===== src/rtl/capture_sequencer.sv =====
//------------------------------------------------------------------------------
// capture_sequencer
//
// Sequences one oscilloscope acquisition. It first fills PRETRIGGER samples of
// history into the capture RAM. It then enables the external trigger block and
// keeps overwriting the RAM circularly until a trigger arrives. A trigger can be
// a real edge, or a forced timeout when autoMode is set. After the trigger it
// writes the post-trigger tail of DEPTH-PRETRIGGER samples. When the tail is
// complete it raises captureDone and holds the buffer until the readout side
// pulses readDone.
//
// Ports
//   clock, reset       system clock; synchronous active-high reset
//   arm                pulse, starts an acquisition (honoured in IDLE only)
//   abort              pulse, returns to IDLE from any state
//   autoMode           force a trigger after AUTO_TIMEOUT armed samples
//   continuous         re-arm automatically after readDone
//   dataReady, dataIn  ADC sample strobe and sample value
//   isTriggered        trigger pulse from the rising-edge trigger block
//   triggerDisable     to the trigger block; low only while ARMED
//   writeEnable,
//   writeAddress,
//   writeData          capture RAM write port (one cycle after dataReady)
//   triggerAddress     RAM address of the first sample on/after the trigger
//   autoTriggered      the current capture was ended by timeout
//   captureDone        level, high while the buffer waits for readout
//   readDone           pulse from readout, buffer consumed
//------------------------------------------------------------------------------
module capture_sequencer #(
    parameter int DATA_BITS    = 12,
    parameter int ADDR_BITS    = 10,
    parameter int PRETRIGGER   = 256,
    parameter int AUTO_TIMEOUT = 4095
) (
    input  logic                 clock,
    input  logic                 reset,
    input  logic                 arm,
    input  logic                 abort,
    input  logic                 autoMode,
    input  logic                 continuous,
    input  logic                 dataReady,
    input  logic [DATA_BITS-1:0] dataIn,
    input  logic                 isTriggered,
    output logic                 triggerDisable,
    output logic                 writeEnable,
    output logic [ADDR_BITS-1:0] writeAddress,
    output logic [DATA_BITS-1:0] writeData,
    output logic [ADDR_BITS-1:0] triggerAddress,
    output logic                 autoTriggered,
    output logic                 captureDone,
    input  logic                 readDone
);

    localparam int DEPTH = 2 ** ADDR_BITS;

    localparam logic [ADDR_BITS-1:0] ADDR_ONE = 1;
    localparam logic [ADDR_BITS-1:0] PRE_LAST = ADDR_BITS'(PRETRIGGER - 1);
    localparam logic [ADDR_BITS-1:0] POST_LEN = ADDR_BITS'(DEPTH - PRETRIGGER);
    localparam logic [15:0]          TMO_ONE  = 16'd1;
    localparam logic [15:0]          TMO_LIM  = 16'(AUTO_TIMEOUT);

    typedef enum logic [2:0] {
        IDLE,
        PREFILL,
        ARMED,
        POST,
        DONE
    } state_t;

    state_t                 state_q,          state_d;
    logic [ADDR_BITS-1:0]   wr_ptr_q,         wr_ptr_d;
    logic [ADDR_BITS-1:0]   pre_count_q,      pre_count_d;
    logic [ADDR_BITS-1:0]   post_count_q,     post_count_d;
    logic [15:0]            timeout_q,        timeout_d;
    logic                   write_enable_q,   write_enable_d;
    logic [ADDR_BITS-1:0]   write_address_q,  write_address_d;
    logic [DATA_BITS-1:0]   write_data_q,     write_data_d;
    logic [ADDR_BITS-1:0]   trigger_address_q, trigger_address_d;
    logic                   auto_triggered_q, auto_triggered_d;
    logic                   trigger_disable_q, trigger_disable_d;
    logic                   capture_done_q,   capture_done_d;

    logic take;       // current sample goes to RAM
    logic restart;    // start a fresh acquisition (from arm or continuous re-arm)
    logic fire_auto;  // timeout reached with auto mode enabled
    logic fire;       // real or forced trigger while ARMED

    always_comb begin
        // NOTE: every signal written here gets a default first, so no path can
        // leave one unassigned and infer a latch.
        state_d           = state_q;
        wr_ptr_d          = wr_ptr_q;
        pre_count_d       = pre_count_q;
        post_count_d      = post_count_q;
        timeout_d         = timeout_q;
        write_enable_d    = 1'b0;
        write_address_d   = write_address_q;
        write_data_d      = write_data_q;
        trigger_address_d = trigger_address_q;
        auto_triggered_d  = auto_triggered_q;
        take              = 1'b0;
        restart           = 1'b0;
        fire_auto         = autoMode && (timeout_q == TMO_LIM);
        fire              = 1'b0;

        if (abort) begin
            // The write strobe stays at its default of 0, which cancels any
            // in-flight write.
            state_d = IDLE;
        end else begin
            case (state_q)
                IDLE: begin
                    restart = arm;
                end
                PREFILL: begin
                    // isTriggered is deliberately ignored until the history is full.
                    if (dataReady) begin
                        take        = 1'b1;
                        pre_count_d = pre_count_q + ADDR_ONE;
                        if (pre_count_q == PRE_LAST) begin
                            state_d = ARMED;
                        end
                    end
                end
                ARMED: begin
                    fire = isTriggered || fire_auto;
                    if (dataReady) begin
                        take = 1'b1;
                        // Saturate so a long manual-mode wait never wraps into a
                        // spurious timeout.
                        if (timeout_q != '1) begin
                            timeout_d = timeout_q + TMO_ONE;
                        end
                    end
                    if (fire) begin
                        state_d           = POST;
                        post_count_d      = '0;
                        // A sample that arrives with the trigger still belongs to
                        // the pre-trigger history, so the trigger point is the
                        // address after it.
                        trigger_address_d = dataReady ? (wr_ptr_q + ADDR_ONE) : wr_ptr_q;
                        // A real edge wins over a timeout in the same cycle.
                        auto_triggered_d  = !isTriggered;
                    end
                end
                POST: begin
                    // Leave only after the last tail write has been issued, so
                    // the RAM strobe never overlaps DONE. Anything arriving in
                    // this final cycle is dropped.
                    if (post_count_q == POST_LEN) begin
                        state_d = DONE;
                    end else if (dataReady) begin
                        take         = 1'b1;
                        post_count_d = post_count_q + ADDR_ONE;
                    end
                end
                DONE: begin
                    if (readDone) begin
                        if (continuous) begin
                            restart = 1'b1;
                        end else begin
                            state_d = IDLE;
                        end
                    end
                end
                default: begin
                    state_d = IDLE;
                end
            endcase
        end

        if (restart) begin
            state_d          = PREFILL;
            wr_ptr_d         = '0;
            pre_count_d      = '0;
            post_count_d     = '0;
            timeout_d        = '0;
            auto_triggered_d = 1'b0;
        end

        if (take) begin
            write_enable_d  = 1'b1;
            write_address_d = wr_ptr_q;
            write_data_d    = dataIn;
            wr_ptr_d        = wr_ptr_q + ADDR_ONE;  // DEPTH is a power of two: natural wrap
        end

        // Status outputs are registered from the next state so that they change
        // on the same edge as the state itself.
        trigger_disable_d = (state_d != ARMED);
        capture_done_d    = (state_d == DONE);
    end

    // NOTE: state registers use non-blocking assignments only, so every flop
    // samples the values from before the edge, regardless of statement order.
    always_ff @(posedge clock) begin
        if (reset) begin
            state_q           <= IDLE;
            wr_ptr_q          <= '0;
            pre_count_q       <= '0;
            post_count_q      <= '0;
            timeout_q         <= '0;
            write_enable_q    <= 1'b0;
            write_address_q   <= '0;
            write_data_q      <= '0;
            trigger_address_q <= '0;
            auto_triggered_q  <= 1'b0;
            trigger_disable_q <= 1'b1;
            capture_done_q    <= 1'b0;
        end else begin
            state_q           <= state_d;
            wr_ptr_q          <= wr_ptr_d;
            pre_count_q       <= pre_count_d;
            post_count_q      <= post_count_d;
            timeout_q         <= timeout_d;
            write_enable_q    <= write_enable_d;
            write_address_q   <= write_address_d;
            write_data_q      <= write_data_d;
            trigger_address_q <= trigger_address_d;
            auto_triggered_q  <= auto_triggered_d;
            trigger_disable_q <= trigger_disable_d;
            capture_done_q    <= capture_done_d;
        end
    end

    assign triggerDisable = trigger_disable_q;
    assign writeEnable    = write_enable_q;
    assign writeAddress   = write_address_q;
    assign writeData      = write_data_q;
    assign triggerAddress = trigger_address_q;
    assign autoTriggered  = auto_triggered_q;
    assign captureDone    = capture_done_q;

endmodule


===== config.mk =====
export PLATFORM = ihp-sg13g2
export DESIGN_NAME = capture_sequencer
export DESIGN_NICKNAME = d
export VERILOG_FILES = /design/src/rtl/capture_sequencer.sv
export SDC_FILE = /design/constraint.sdc
export NUM_CORES = 1
export LEC_CHECK = 0
export BUFFER_PORTS_ARGS = -buffer_cell sg13g2_buf_2
export CAP_MARGIN = 20
export CORE_MARGIN = 25
export CORE_UTILIZATION = 61
export CTS_BUF_LIST = sg13g2_buf_8
export DETAILED_ROUTE_END_ITERATION = 12
export GPL_TIMING_DRIVEN = 0
export PLACE_DENSITY = 0.85
export SYNTH_ARGS = -nofsm -noshare
export SYNTH_HDL_FRONTEND = slang
export SYNTH_SLANG_ARGS = --single-unit
export TNS_END_PERCENT = 20

===== constraint.sdc =====
create_clock -name clock -period 2.55 [get_ports clock]
set_input_delay 0.51 -clock clock [delete_from_list [all_inputs] [get_ports clock]]
set_output_delay 0.51 -clock clock [all_outputs]
set_load 0.1 [all_outputs]

==> results of run 1 <==
==> cell type report <==
cell class / count / area (sq um)
multi-input combinational: 358 / 3436
tie: 84 / 609.6
inverter: 8 / 43.55
clock buffer: 17 / 401.0
clock inverter: 12 / 65.32
fill: 580 / 2783
timing repair buffer: 72 / 622.3
buffer: 36 / 393.7
sequential: 84 / 4115
==> power by group <==
part | switching (uW) | internal, uW
logic | 63.2 | 23.4
clock network | 344 | 499
registers | 1.18 | 1790
==> registers in the layout, summed over array words and instances (netlist names) <==
signal and count:
pre_count_q 10, state_q 2, writeAddress 10, timeout_q 16, writeData 12, captureDone 1, autoTriggered 1, triggerAddress 10
triggerDisable 1, post_count_q 10, wr_ptr_q 10, writeEnable 1
==> Yosys cell counts, types with 10 or more instances <==
library cell | n | area, sq um
xnor2_1 | 12 | 174.2
and2_1 | 14 | 127.0
nor3_2 | 10 | 163.3
a21oi_1 | 42 | 381.0
dfrbpq_1 | 84 | 4115
nand3_1 | 10 | 90.72
buf_1 | 21 | 152.4
nor2_1 | 56 | 406.4
xor2_1 | 21 | 304.8
nand4_1 | 15 | 163.3
nand2_1 | 80 | 580.6
nor3_1 | 17 | 154.2
o21ai_1 | 32 | 290.3
==> layout by cell type (no fill, tap or decap), types with 4 or more instances in the layout <==
| cell | instances |
|---|---|
| dfrbpq_1 | 84 |
| tiehi | 84 |
| nand2_1 | 80 |
| buf_2 | 63 |
| nor2_1 | 56 |
| a21oi_1 | 42 |
| buf_1 | 38 |
| o21ai_1 | 32 |
| xor2_1 | 21 |
| buf_8 | 21 |
| inv_1 | 20 |
| nor3_1 | 17 |
| nand4_1 | 15 |
| and2_1 | 14 |
| xnor2_1 | 12 |
| nor3_2 | 10 |
| nand3_1 | 10 |
| nor2_2 | 9 |
| nor2b_1 | 5 |
| and3_1 | 5 |
| and4_1 | 5 |
| nand2b_1 | 4 |
| or3_1 | 4 |
==> cells by family after synthesis <==
kind of cell | after synthesis | share of synthesized area (%)
AO/OA/AOI/OAI | 80 | 9.440
buffers and inverters | 44 | 5.469
AND/OR/NAND/NOR | 245 | 27.55
other | 1 | 0.09076
flip-flops | 84 | 51.46
XOR/XNOR | 33 | 5.990
==> routing by layer <==
metal   vias to the layer above  global-route usage, %
Metal1                     1964                      -
Metal2                     1640                  20.41
Metal3                       84                  11.16
Metal4                        2                 0.1019
Metal5                        -                      0
==> metrics by stage <==
stage               setup slack [ns]  util, %  instance area (sq um)  cells
floorplan                      1.057        -                   8598    570
global placement              0.8303    72.95                   9097    625
detailed placement            0.7169    73.94                   9221    642
CTS                           0.8019    77.68                   9687    671
global route                  0.6547    77.68                   9687    671
finish                        0.8180    77.68                   9687    671
==> tightest hold or removal path: stages (launching register included) <==
cell and delay, ns:
dfrbpq_1 0.18, nand2_1 0.03, a21oi_1 0.05
==> worst min-delay path by stage <==
| stage | to | start | depth (start not counted) | slack (ns) |
|---|---|---|---|---|
| finish | writeData[9] | writeData[9] | 2 | 0.30 |
| global route | writeData[10] | writeData[10] | 2 | 0.31 |
| CTS | writeData[6] | writeData[6] | 2 | 0.29 |
| detailed placement | writeData[6] | writeData[6] | 2 | 0.29 |
| global placement | writeData[11] | writeData[11] | 2 | 0.29 |
| floorplan | timeout_q[11] | timeout_q[11] | 2 | 0.27 |
==> results by group, run 1 <==
Worst setup path
  – CP required: 2.64 ns
  – Nature of the critical path startpoint: flop
  – CP endpoint kind: flop
  – Crit path launch: timeout_q[9]
  – Levels on crit path: 10
  – Crit Path Category: reg2reg
  – Reg2Reg Depth: 10
  – Crit path DAT: 1.82 ns
  – Critical Path Slowest Stage Cell: nand4_1
  – Critical path's top delay family: simple AND/OR/NAND/NOR gates
  – Worst R2R Start: timeout_q[9]
  – Reg2reg setup slack: 0.82 ns
  – Crit-path max FO: 8
  – Worst-path cell chain: nand4_1, nor3_2, a21o_2, buf_8, and2_2, buf_8, buf_16, buf_1, nor2_2, nor3_2
  – R2R Path End: triggerAddress[5]
  – CP peak stage delay: 0.25 ns
  – Setup crit end: triggerAddress[5]
  – Crit path buf inv count: 4

Routing
  – Wl on Metal2: 7993 um
  – Drt via density: 5.499
  – DR DRC count: 0
  – Via count: 3690
  – DRT iter0 DRCs: 251
  – Wire per inst: 21.63 um
  – Metal3 wire length: 6032 um
  – Top Layer Used: Metal5
  – Total wire length: 14520 um
  – 1st-pass router iterations: 4
  – Antenna Nets Post-Route: 0
  – Metal4 WL: 482 um

Clock tree
  – Maximum root-to-sink buffer count: 2
  – CTS Buf Count: 17
  – CTS tree: built
  – CTS root buf: buf_8
  – Worst skew pair latency: 0.23 ns
  – Clk pin slew, worst setup/hold paths: 0.03 ns
  – Hold buffers post-CTS: 0
  – CTS Sinks: 84
  – Htree depth: 4
  – Post-cts sizing count: 0
  – Post-CTS Setup Inserts: 0

Timing
  – RSZ-0062 raised after global routing: false
  – Slew @ Worst Pin: 0.2847 ns
  – Post-Route Setup TNS: 0 ns
  – Tcrit/Tclk final: 67.92%
  – Clock skew: 0.003946 ns
  – Final Hold Viols: 0
  – Relative slew slack: 88.64%
  – Max-fanout violation count: 1
  – FMAX: 0.5774 GHz
  – Fin Hold WS: 0.2965 ns
  – Min Tclk post-route: 1.732 ns
  – Setup-failing EPs final: 0
  – Slew Limit Fails: 0

GRT
  – Gr ovfl total: 0
  – Vias in the first global route: 3713
  – Largest net degree at the start of global routing: 17
  – Total GRT Usage: 7.655%
  – Initial antenna violation count: 0
  – First-pass GRT wire length: 23260 um

Synthesis
  – Register area share after synthesis: 51.46%
  – Gate Count Post-Synth: 487
  – Yosys reg bits: 84
  – Syn_area_per_cell: 16.42 sq um
  – Mapped Area: 7996 sq um
  – Ys flop type: dfrbpq_1
  – YS warnings: 1
  – Post-synth cell types: 36

Cells and area
  – Nets: 682
  – Share of layout cells above drive strength 1: 17.14%
  – Layout Area Growth over Synthesis: 21.15%
  – Antenna cells: 0

Floorplanning
  – Die Span X: 164.5 um
  – # rows: 29
  – Die height: 164.5 um
  – Initial Util: 64.12%
  – Core Area: 12470 sq um
  – IO Count: 57
  – # Taps: 0
  – Area of the die: 27060 sq um

Power
  – Pwr per Cell Area: 280.4 nW/um^2
  – Leakage: 0.2196 uW
  – Maximum vdd ir drop: 4352 uV
  – Power Total: 2717 uW

Placed design
  – Gpl congestion: 0.5506
  – Port buffer count: 55
  – Post-DP HPWL: 11280 um

Min path
  – Min-Delay Path Class: reg2reg

Outcome
  – Failing checks: max-fanout violations
  – Outcome: finished with violations

Flow run
  – Maxcap violations: 0
Note: power is estimated with default switching activity, not from simulation.
==> run 2, diff against run 1 <==
CORE_UTILIZATION = 54   (was 61)
PLACE_DENSITY = 0.8   (was 0.85)
clock period = 1.45 ns   (was 2.55 ns; I/O delays follow)
==> run 2 against run 1 <==
The flow still finishes with violations (max-fanout violations). Clock power up 81%. Global-route usage down 0.53 points. Die area up 8.9%. Flip-flop and latch count unchanged. Worst setup slack worse by 0.74 ns. Routed wire length up 3.3%. Critical path depth unchanged. Clock-buffer cell count unchanged. Total power up 78%. Register-to-register slack worse by 0.74 ns. Combinational power up 81%.
==> results by group, run 2 (synthesis gave the netlist of run 1 again) <==
Outcome
  – Outcome: finished with violations (unchanged)
  – Failing checks: max-fanout violations (unchanged)

Timing
  – Clock skew: 0.004017 ns (was 0.003946 ns)
  – FMAX: 0.7288 GHz (was 0.5774 GHz)
  – Final Hold Viols: 0 (unchanged)
  – Setup-failing EPs final: 0 (unchanged)
  – Slew @ Worst Pin: 0.2493 ns (was 0.2847 ns)
  – Slew Limit Fails: 0 (unchanged)
  – Min Tclk post-route: 1.372 ns (was 1.732 ns)
  – Post-Route Setup TNS: 0 ns (unchanged)
  – RSZ-0062 raised after global routing: true (was false)
  – Max-fanout violation count: 1 (unchanged)
  – Tcrit/Tclk final: 94.62% (was 67.92%)
  – Relative slew slack: 90.06% (was 88.64%)

Worst setup path
  – Crit-path max FO: 8 (unchanged)
  – Cell mode on critical path: buf_8
  – Crit path DAT: 1.47 ns (was 1.82 ns)
  – Crit path buf inv count: 4 (unchanged)
  – CP peak stage delay: 0.23 ns (was 0.25 ns)
  – Critical path's top delay family: simple AND/OR/NAND/NOR gates (unchanged)
  – Nature of the critical path startpoint: flop (unchanged)
  – CP required: 1.55 ns (was 2.64 ns)
  – Worst-path cell chain: nand4_1, nor3_2, a21o_2, buf_8, and2_2, buf_8, buf_16, buf_8, nor2_2, nor3_2 (was nand4_1, nor3_2, a21o_2, buf_8, and2_2, buf_8, buf_16, buf_1, nor2_2, nor3_2)
  – Crit Path Category: reg2reg (unchanged)
  – Critical Path Slowest Stage Cell: nand4_1 (unchanged)
  – CP endpoint kind: flop (unchanged)

Clock tree
  – CTS tree: built (unchanged)
  – CTS Buf Count: 17 (unchanged)
  – Hold buffers post-CTS: 0 (unchanged)
  – CTS root buf: buf_8 (unchanged)
  – Htree depth: 4 (unchanged)
  – Clk pin slew, worst setup/hold paths: 0.03 ns (about the same)
  – CTS Sinks: 84 (unchanged)
  – Maximum root-to-sink buffer count: 2 (unchanged)
  – Worst skew pair latency: 0.23 ns (about the same)

Power
  – Power Total: 4826 uW (was 2717 uW)
  – Maximum vdd ir drop: 9326 uV (was 4352 uV)
  – Leakage: 0.3213 uW (was 0.2196 uW)
  – Pwr per Cell Area: 489.7 nW/um^2 (was 280.4 nW/um^2)

Cells and area
  – Largest Register: timeout_q (unchanged)
  – Share of layout cells above drive strength 1: 18.98% (was 17.14%)
  – Antenna cells: 0 (unchanged)
  – Number of fill cells in the layout: 679 (was 580)
  – Sequential Area: 4119 sq um (was 4115 sq um)
  – Most frequent cells in the layout: 84 x tiehi, 82 x dfrbpq_1, 80 x nand2_1 (was 84 x dfrbpq_1, 84 x tiehi, 80 x nand2_1)
  – Layout Area Growth over Synthesis: 23.26% (was 21.15%)
  – Max reg flops: 16 (unchanged)
  – Nets: 693 (was 682)
  – Commonest non-fill, non-tap cell in the layout: tiehi
  – Multi-input gate area: 3456 sq um (was 3436 sq um)

Floorplanning
  – Die height: 171.7 um (was 164.5 um)
  – IO Count: 57 (unchanged)
  – # rows: 31 (was 29)
  – Die Span X: 171.7 um (was 164.5 um)
  – Core Area: 14170 sq um (was 12470 sq um)
  – Initial Util: 56.41% (was 64.12%)
  – Area of the die: 29480 sq um (was 27060 sq um)
  – # Taps: 0 (unchanged)

Placed design
  – Post-DP HPWL: 11480 um (was 11280 um)
  – Port buffer count: 55 (unchanged)
  – Gpl congestion: 0.5676 (was 0.5506)

Routing
  – Metal4 WL: 370 um (was 482 um)
  – Drt via density: 5.413 (was 5.499)
  – DRT iter0 DRCs: 198 (was 251)
  – DR DRC count: 0 (unchanged)
  – Wire per inst: 21.88 um (was 21.63 um)
  – 1st-pass router iterations: 4 (unchanged)
  – Total wire length: 14990 um (was 14520 um)
  – Via count: 3708 (was 3690)
  – Wl on Metal2: 8401 um (was 7993 um)
  – Antenna Nets Post-Route: 0 (unchanged)
  – Metal3 wire length: 6197 um (was 6032 um)

GRT
  – First-pass GRT wire length: 23620 um (was 23260 um)
  – Gr ovfl total: 0 (unchanged)
  – Vias in the first global route: 3623 (was 3713)
  – Largest net degree at the start of global routing: 17 (unchanged)
  – Total GRT Usage: 7.128% (was 7.655%)
  – Initial antenna violation count: 0 (unchanged)

Flow run
  – Maxcap violations: 0 (unchanged)

Min path
  – Min-Delay Path Class: in2reg (was reg2reg)
==> run 2: repair_timing <==
action | CTS | global route
endpoints found under the hold margin | 0 | 0
setup buffers | 4 | 7
setup endpoints to repair | 9 | 54
resized for setup | 5 | 14
pin swaps | 4 | 6
==> run 2: report_power, final <==
part | internal, uW | switching [uW]
logic | 44.3 | 112
clock network | 885 | 642
registers | 3140 | 2.12
==> run 2: per-layer routing <==
| metal | share of wire [%] | track usage (%) |
|---|---|---|
| Metal5 | 0.13 | 0 |
| Metal2 | 56 | 19.25 |
| Metal3 | 41 | 10.27 |
| Metal4 | 2.5 | 0 |
==> run 2: final timing paths <==
check	to	cells after the start	from	slack, ns
max	triggerAddress[7]	10	timeout_q[4]	0.08
max reg2reg	triggerAddress[7]	10	timeout_q[4]	0.08
min	writeData[5]	3	dataIn[5]	0.23
min reg2reg	writeAddress[3]	2	writeAddress[3]	0.30
==> run 2: tightest hold or removal path: stages <==
cell	delay (ns)
buf_2	0.06
nand2_1	0.03
a21oi_1	0.05
==> run 2: area by class of cell <==
class	count	area share (%)
plain buffers	36	4.032
clock inverters	15	0.8284
tie cells	84	6.186
multi-input cells	358	35.07
inverters	8	0.4418
repair buffers	83	7.585
clock buffers	17	4.068
flip-flops and latches	84	41.79
==> run 2: stage by stage <==
step                area, sq um  setup slack, ns  hold slack, ns  util, %  std cells
floorplan                  8600          0.08988          0.2737        -        570
global placement           9099         -0.04583          0.2848    64.20        625
detailed placement         9223          -0.2150          0.2908    65.07        642
CTS                        9752         0.007193          0.2196    68.80        678
global route               9856         -0.01091          0.2168    69.53        685
finish                     9856          0.07796          0.2332    69.53        685
==> run 3, diff against run 2 <==
CORE_UTILIZATION = 59   (was 54)
PLACE_DENSITY = 0.83   (was 0.8)
clock period = 1.5 ns   (was 1.45 ns; I/O delays follow)
==> run 3 against run 2 <==
Total power is 4.2% lower. Combinational power is 4% lower. Flip-flop and latch count stayed put. The run still ends with max-fanout violations unresolved. Hold slack better by 0.0060 ns. Register-to-register slack hardly changed. Sequential power is 3% lower. Fmax is 4.4% lower.
==> results by group, run 3 (synthesis gave the netlist of run 1 again) <==
Routing
  – Drt via density: 5.464 (was 5.413)
  – 1st-pass router iterations: 4 (unchanged)
  – Wire per inst: 21.38 um (was 21.88 um)
  – Total wire length: 14450 um (was 14990 um)
  – Antenna Nets Post-Route: 0 (unchanged)
  – Metal3 wire length: 5844 um (was 6197 um)
  – DRT iter0 DRCs: 227 (was 198)
  – Via count: 3694 (was 3708)
  – Metal4 WL: 362 um (was 370 um)
  – DR DRC count: 0 (unchanged)
  – Wl on Metal2: 8247 um (was 8401 um)

Power
  – Pwr per Cell Area: 473.6 nW/um^2 (was 489.7 nW/um^2)
  – Leakage: 0.2561 uW (was 0.3213 uW)
  – Switching portion of total power: 15.10% (was 15.69%)
  – Clk network pwr share: 31.1% (was 31.7%)
  – Comb power frac: 3.2% (was 3.3%)
  – Net Switching: 698.3 uW (was 757.0 uW)
  – Sequential power share: 65.7% (was 65.1%)
  – Int Power: 3926 uW (was 4069 uW)
  – Power Total: 4625 uW (was 4826 uW)
  – Maximum vdd ir drop: 7043 uV (was 9326 uV)

Timing
  – Clock skew: 0.002736 ns (was 0.004017 ns)
  – FMAX: 0.6965 GHz (was 0.7288 GHz)
  – Setup-failing EPs final: 0 (unchanged)
  – Slew Limit Fails: 0 (unchanged)
  – Slew @ Worst Pin: 0.2890 ns (was 0.2493 ns)
  – Tcrit/Tclk final: 95.71% (was 94.62%)
  – Final Hold Viols: 0 (unchanged)
  – Min Tclk post-route: 1.436 ns (was 1.372 ns)
  – Max-fanout violation count: 1 (unchanged)
  – Relative slew slack: 88.48% (was 90.06%)
  – Setup WS post-layout: 0.06433 ns (was 0.07796 ns)

Clock tree
  – Worst skew pair latency: 0.23 ns (about the same)
  – Hold buffers post-CTS: 0 (unchanged)
  – Htree depth: 4 (unchanged)
  – Maximum root-to-sink buffer count: 2 (unchanged)
  – CTS Buf Count: 17 (unchanged)
  – CTS root buf: buf_8 (unchanged)
  – CTS tree: built (unchanged)
  – CTS Sinks: 84 (unchanged)
  – Clk pin slew, worst setup/hold paths: 0.03 ns (about the same)

Cells and area
  – Final instance area: 9765 sq um (was 9856 sq um)
  – Antenna cells: 0 (unchanged)
  – Nets: 687 (was 693)
  – Share of layout cells above drive strength 1: 18.79% (was 18.98%)
  – Layout Area Growth over Synthesis: 22.12% (was 23.26%)
  – Most frequent cells in the layout: 84 x dfrbpq_1, 84 x tiehi, 80 x nand2_1 (was 84 x tiehi, 82 x dfrbpq_1, 80 x nand2_1)
  – Largest Register: timeout_q (unchanged)
  – Max reg flops: 16 (unchanged)

Worst setup path
  – Setup crit end: triggerAddress[7] (unchanged)
  – Worst R2R Start: timeout_q[3] (was timeout_q[4])
  – Nature of the critical path startpoint: flop (unchanged)
  – Crit path launch: timeout_q[3] (was timeout_q[4])
  – Cell mode on critical path: buf_8 (unchanged)
  – R2R Path End: triggerAddress[7] (unchanged)
  – Reg2Reg Depth: 12 (was 10)
  – CP peak stage delay: 0.19 ns (was 0.23 ns)
  – Crit-path max FO: 8 (unchanged)
  – Crit path DAT: 1.53 ns (was 1.47 ns)
  – Worst-path cell chain: buf_8, nand4_1, buf_2, nor3_2, a21o_2, buf_8, and2_2, buf_8, buf_16, buf_8, nor2_2, nor3_2 (was nand4_1, nor3_2, a21o_2, buf_8, and2_2, buf_8, buf_16, buf_8, nor2_2, nor3_2)
  – Crit Path Category: reg2reg (unchanged)
  – CP required: 1.59 ns (was 1.55 ns)
  – Reg2reg setup slack: 0.06 ns (was 0.08 ns)
  – Critical Path Slowest Stage Cell: dfrbpq_1 (was nand4_1)
  – CP endpoint kind: flop (unchanged)

Placed design
  – DP Area: 9221 sq um (was 9223 sq um)
  – Port buffer count: 55 (unchanged)
  – Gpl congestion: 0.5082 (was 0.5676)
  – Post-DP HPWL: 11310 um (was 11480 um)
  – Dpl ws: -0.2121 ns (was -0.2150 ns)

Floorplanning
  – # rows: 30 (was 31)
  – Core Area: 13120 sq um (was 14170 sq um)
  – Area of the die: 27690 sq um (was 29480 sq um)
  – Die height: 166.4 um (was 171.7 um)
  – IO Count: 57 (unchanged)
  – Die Span X: 166.4 um (was 171.7 um)
  – # Taps: 0 (unchanged)
  – Initial Util: 60.95% (was 56.41%)

GRT
  – Gr ovfl total: 0 (unchanged)
  – First-pass GRT wire length: 23030 um (was 23620 um)
  – Total GRT Usage: 7.108% (was 7.128%)
  – Initial antenna violation count: 0 (unchanged)
  – Largest net degree at the start of global routing: 17 (unchanged)
  – Vias in the first global route: 3667 (was 3623)

Outcome
  – Failing checks: max-fanout violations (unchanged)
  – Outcome: finished with violations (unchanged)

Min path
  – Min-Delay Path Class: in2reg (unchanged)
  – Min-delay src: dataIn[3] (was dataIn[5])

Flow run
  – Maxcap violations: 0 (unchanged)
[run 3: cell types whose count changed in the layout (fill, tap and decap cells not counted)]
cell,delta
buf_1,-8
dfrbpq_2,-2
nand2b_2,-1
nor3_2,-2
buf_4,-2
dfrbpq_1,+2
inv_1,-3
nand2b_1,+1
nor3_1,+2
buf_2,+4
[run 3: routing by layer]
| layer | share of wire [%] | vias to the layer above | track usage, % |
|---|---|---|---|
| Metal1 | - | 1973 | - |
| Metal5 | 0 | - | 0 |
| Metal4 | 2.5 | 0 | 0.09551 |
| Metal2 | 57 | 1632 | 18.90 |
| Metal3 | 40 | 89 | 10.40 |
[run 3: worst min-delay path by stage]
stage | endpoint | slack (ns) | cells after the start
after global routing | writeData[6] | 0.24 | 3
after CTS | writeData[3] | 0.23 | 3
after floorplan | timeout_q[11] | 0.27 | 2
final | writeData[3] | 0.24 | 3
after global placement | writeData[11] | 0.28 | 2
after detailed placement | writeData[3] | 0.29 | 2
[run 3: layout make-up]
class / count / area, sq um
Timing Repair Buffer: 77 / 698.5
Inverter: 8 / 43.55
Clock inverter: 12 / 65.32
Clock buffer: 17 / 401.0
Fill cell: 629 / 3353
Buffer: 36 / 395.5
Sequential cell: 84 / 4115
Tie cell: 84 / 609.6
Multi-Input combinational cell: 358 / 3436
[run 3: worst max-delay path: cells and delay by family (launching register included)]
kind	cells	cell delay (ns)
flops	1	0.19
buf+inv	6	0.50
simple gates	5	0.45
compound gates	1	0.15
[run 3: power groups by stage]
stage               Combinational [uW]  Clock (uW)  Sequential [uW]
finish                             150        1440             3040
global route                       166        1560             3040
CTS                                142        1460             3040
detailed placement                 142           0             3070
global placement                   132           0             3070
floorplan                         76.1           0             3080
[run 3: timing repair]
item,4_1_cts,5_1_grt
setup buffers,4,1
endpoints found under the setup margin,8,54
pin swaps,4,3
gates cloned,0,0
gates resized for setup,2,12
[run 3: per-stage QoR]
step	hold WS, ns	TNS [ns]	cells	utilization [%]
2_1_floorplan	0.2737	0	570	-
3_3_place_gp	0.2849	-0.006144	625	69.35
3_5_place_dp	0.2864	-2.555	642	70.29
4_1_cts	0.2291	0	675	74.14
5_1_grt	0.2401	-0.03159	676	74.44
6_report	0.2392	0	676	74.44
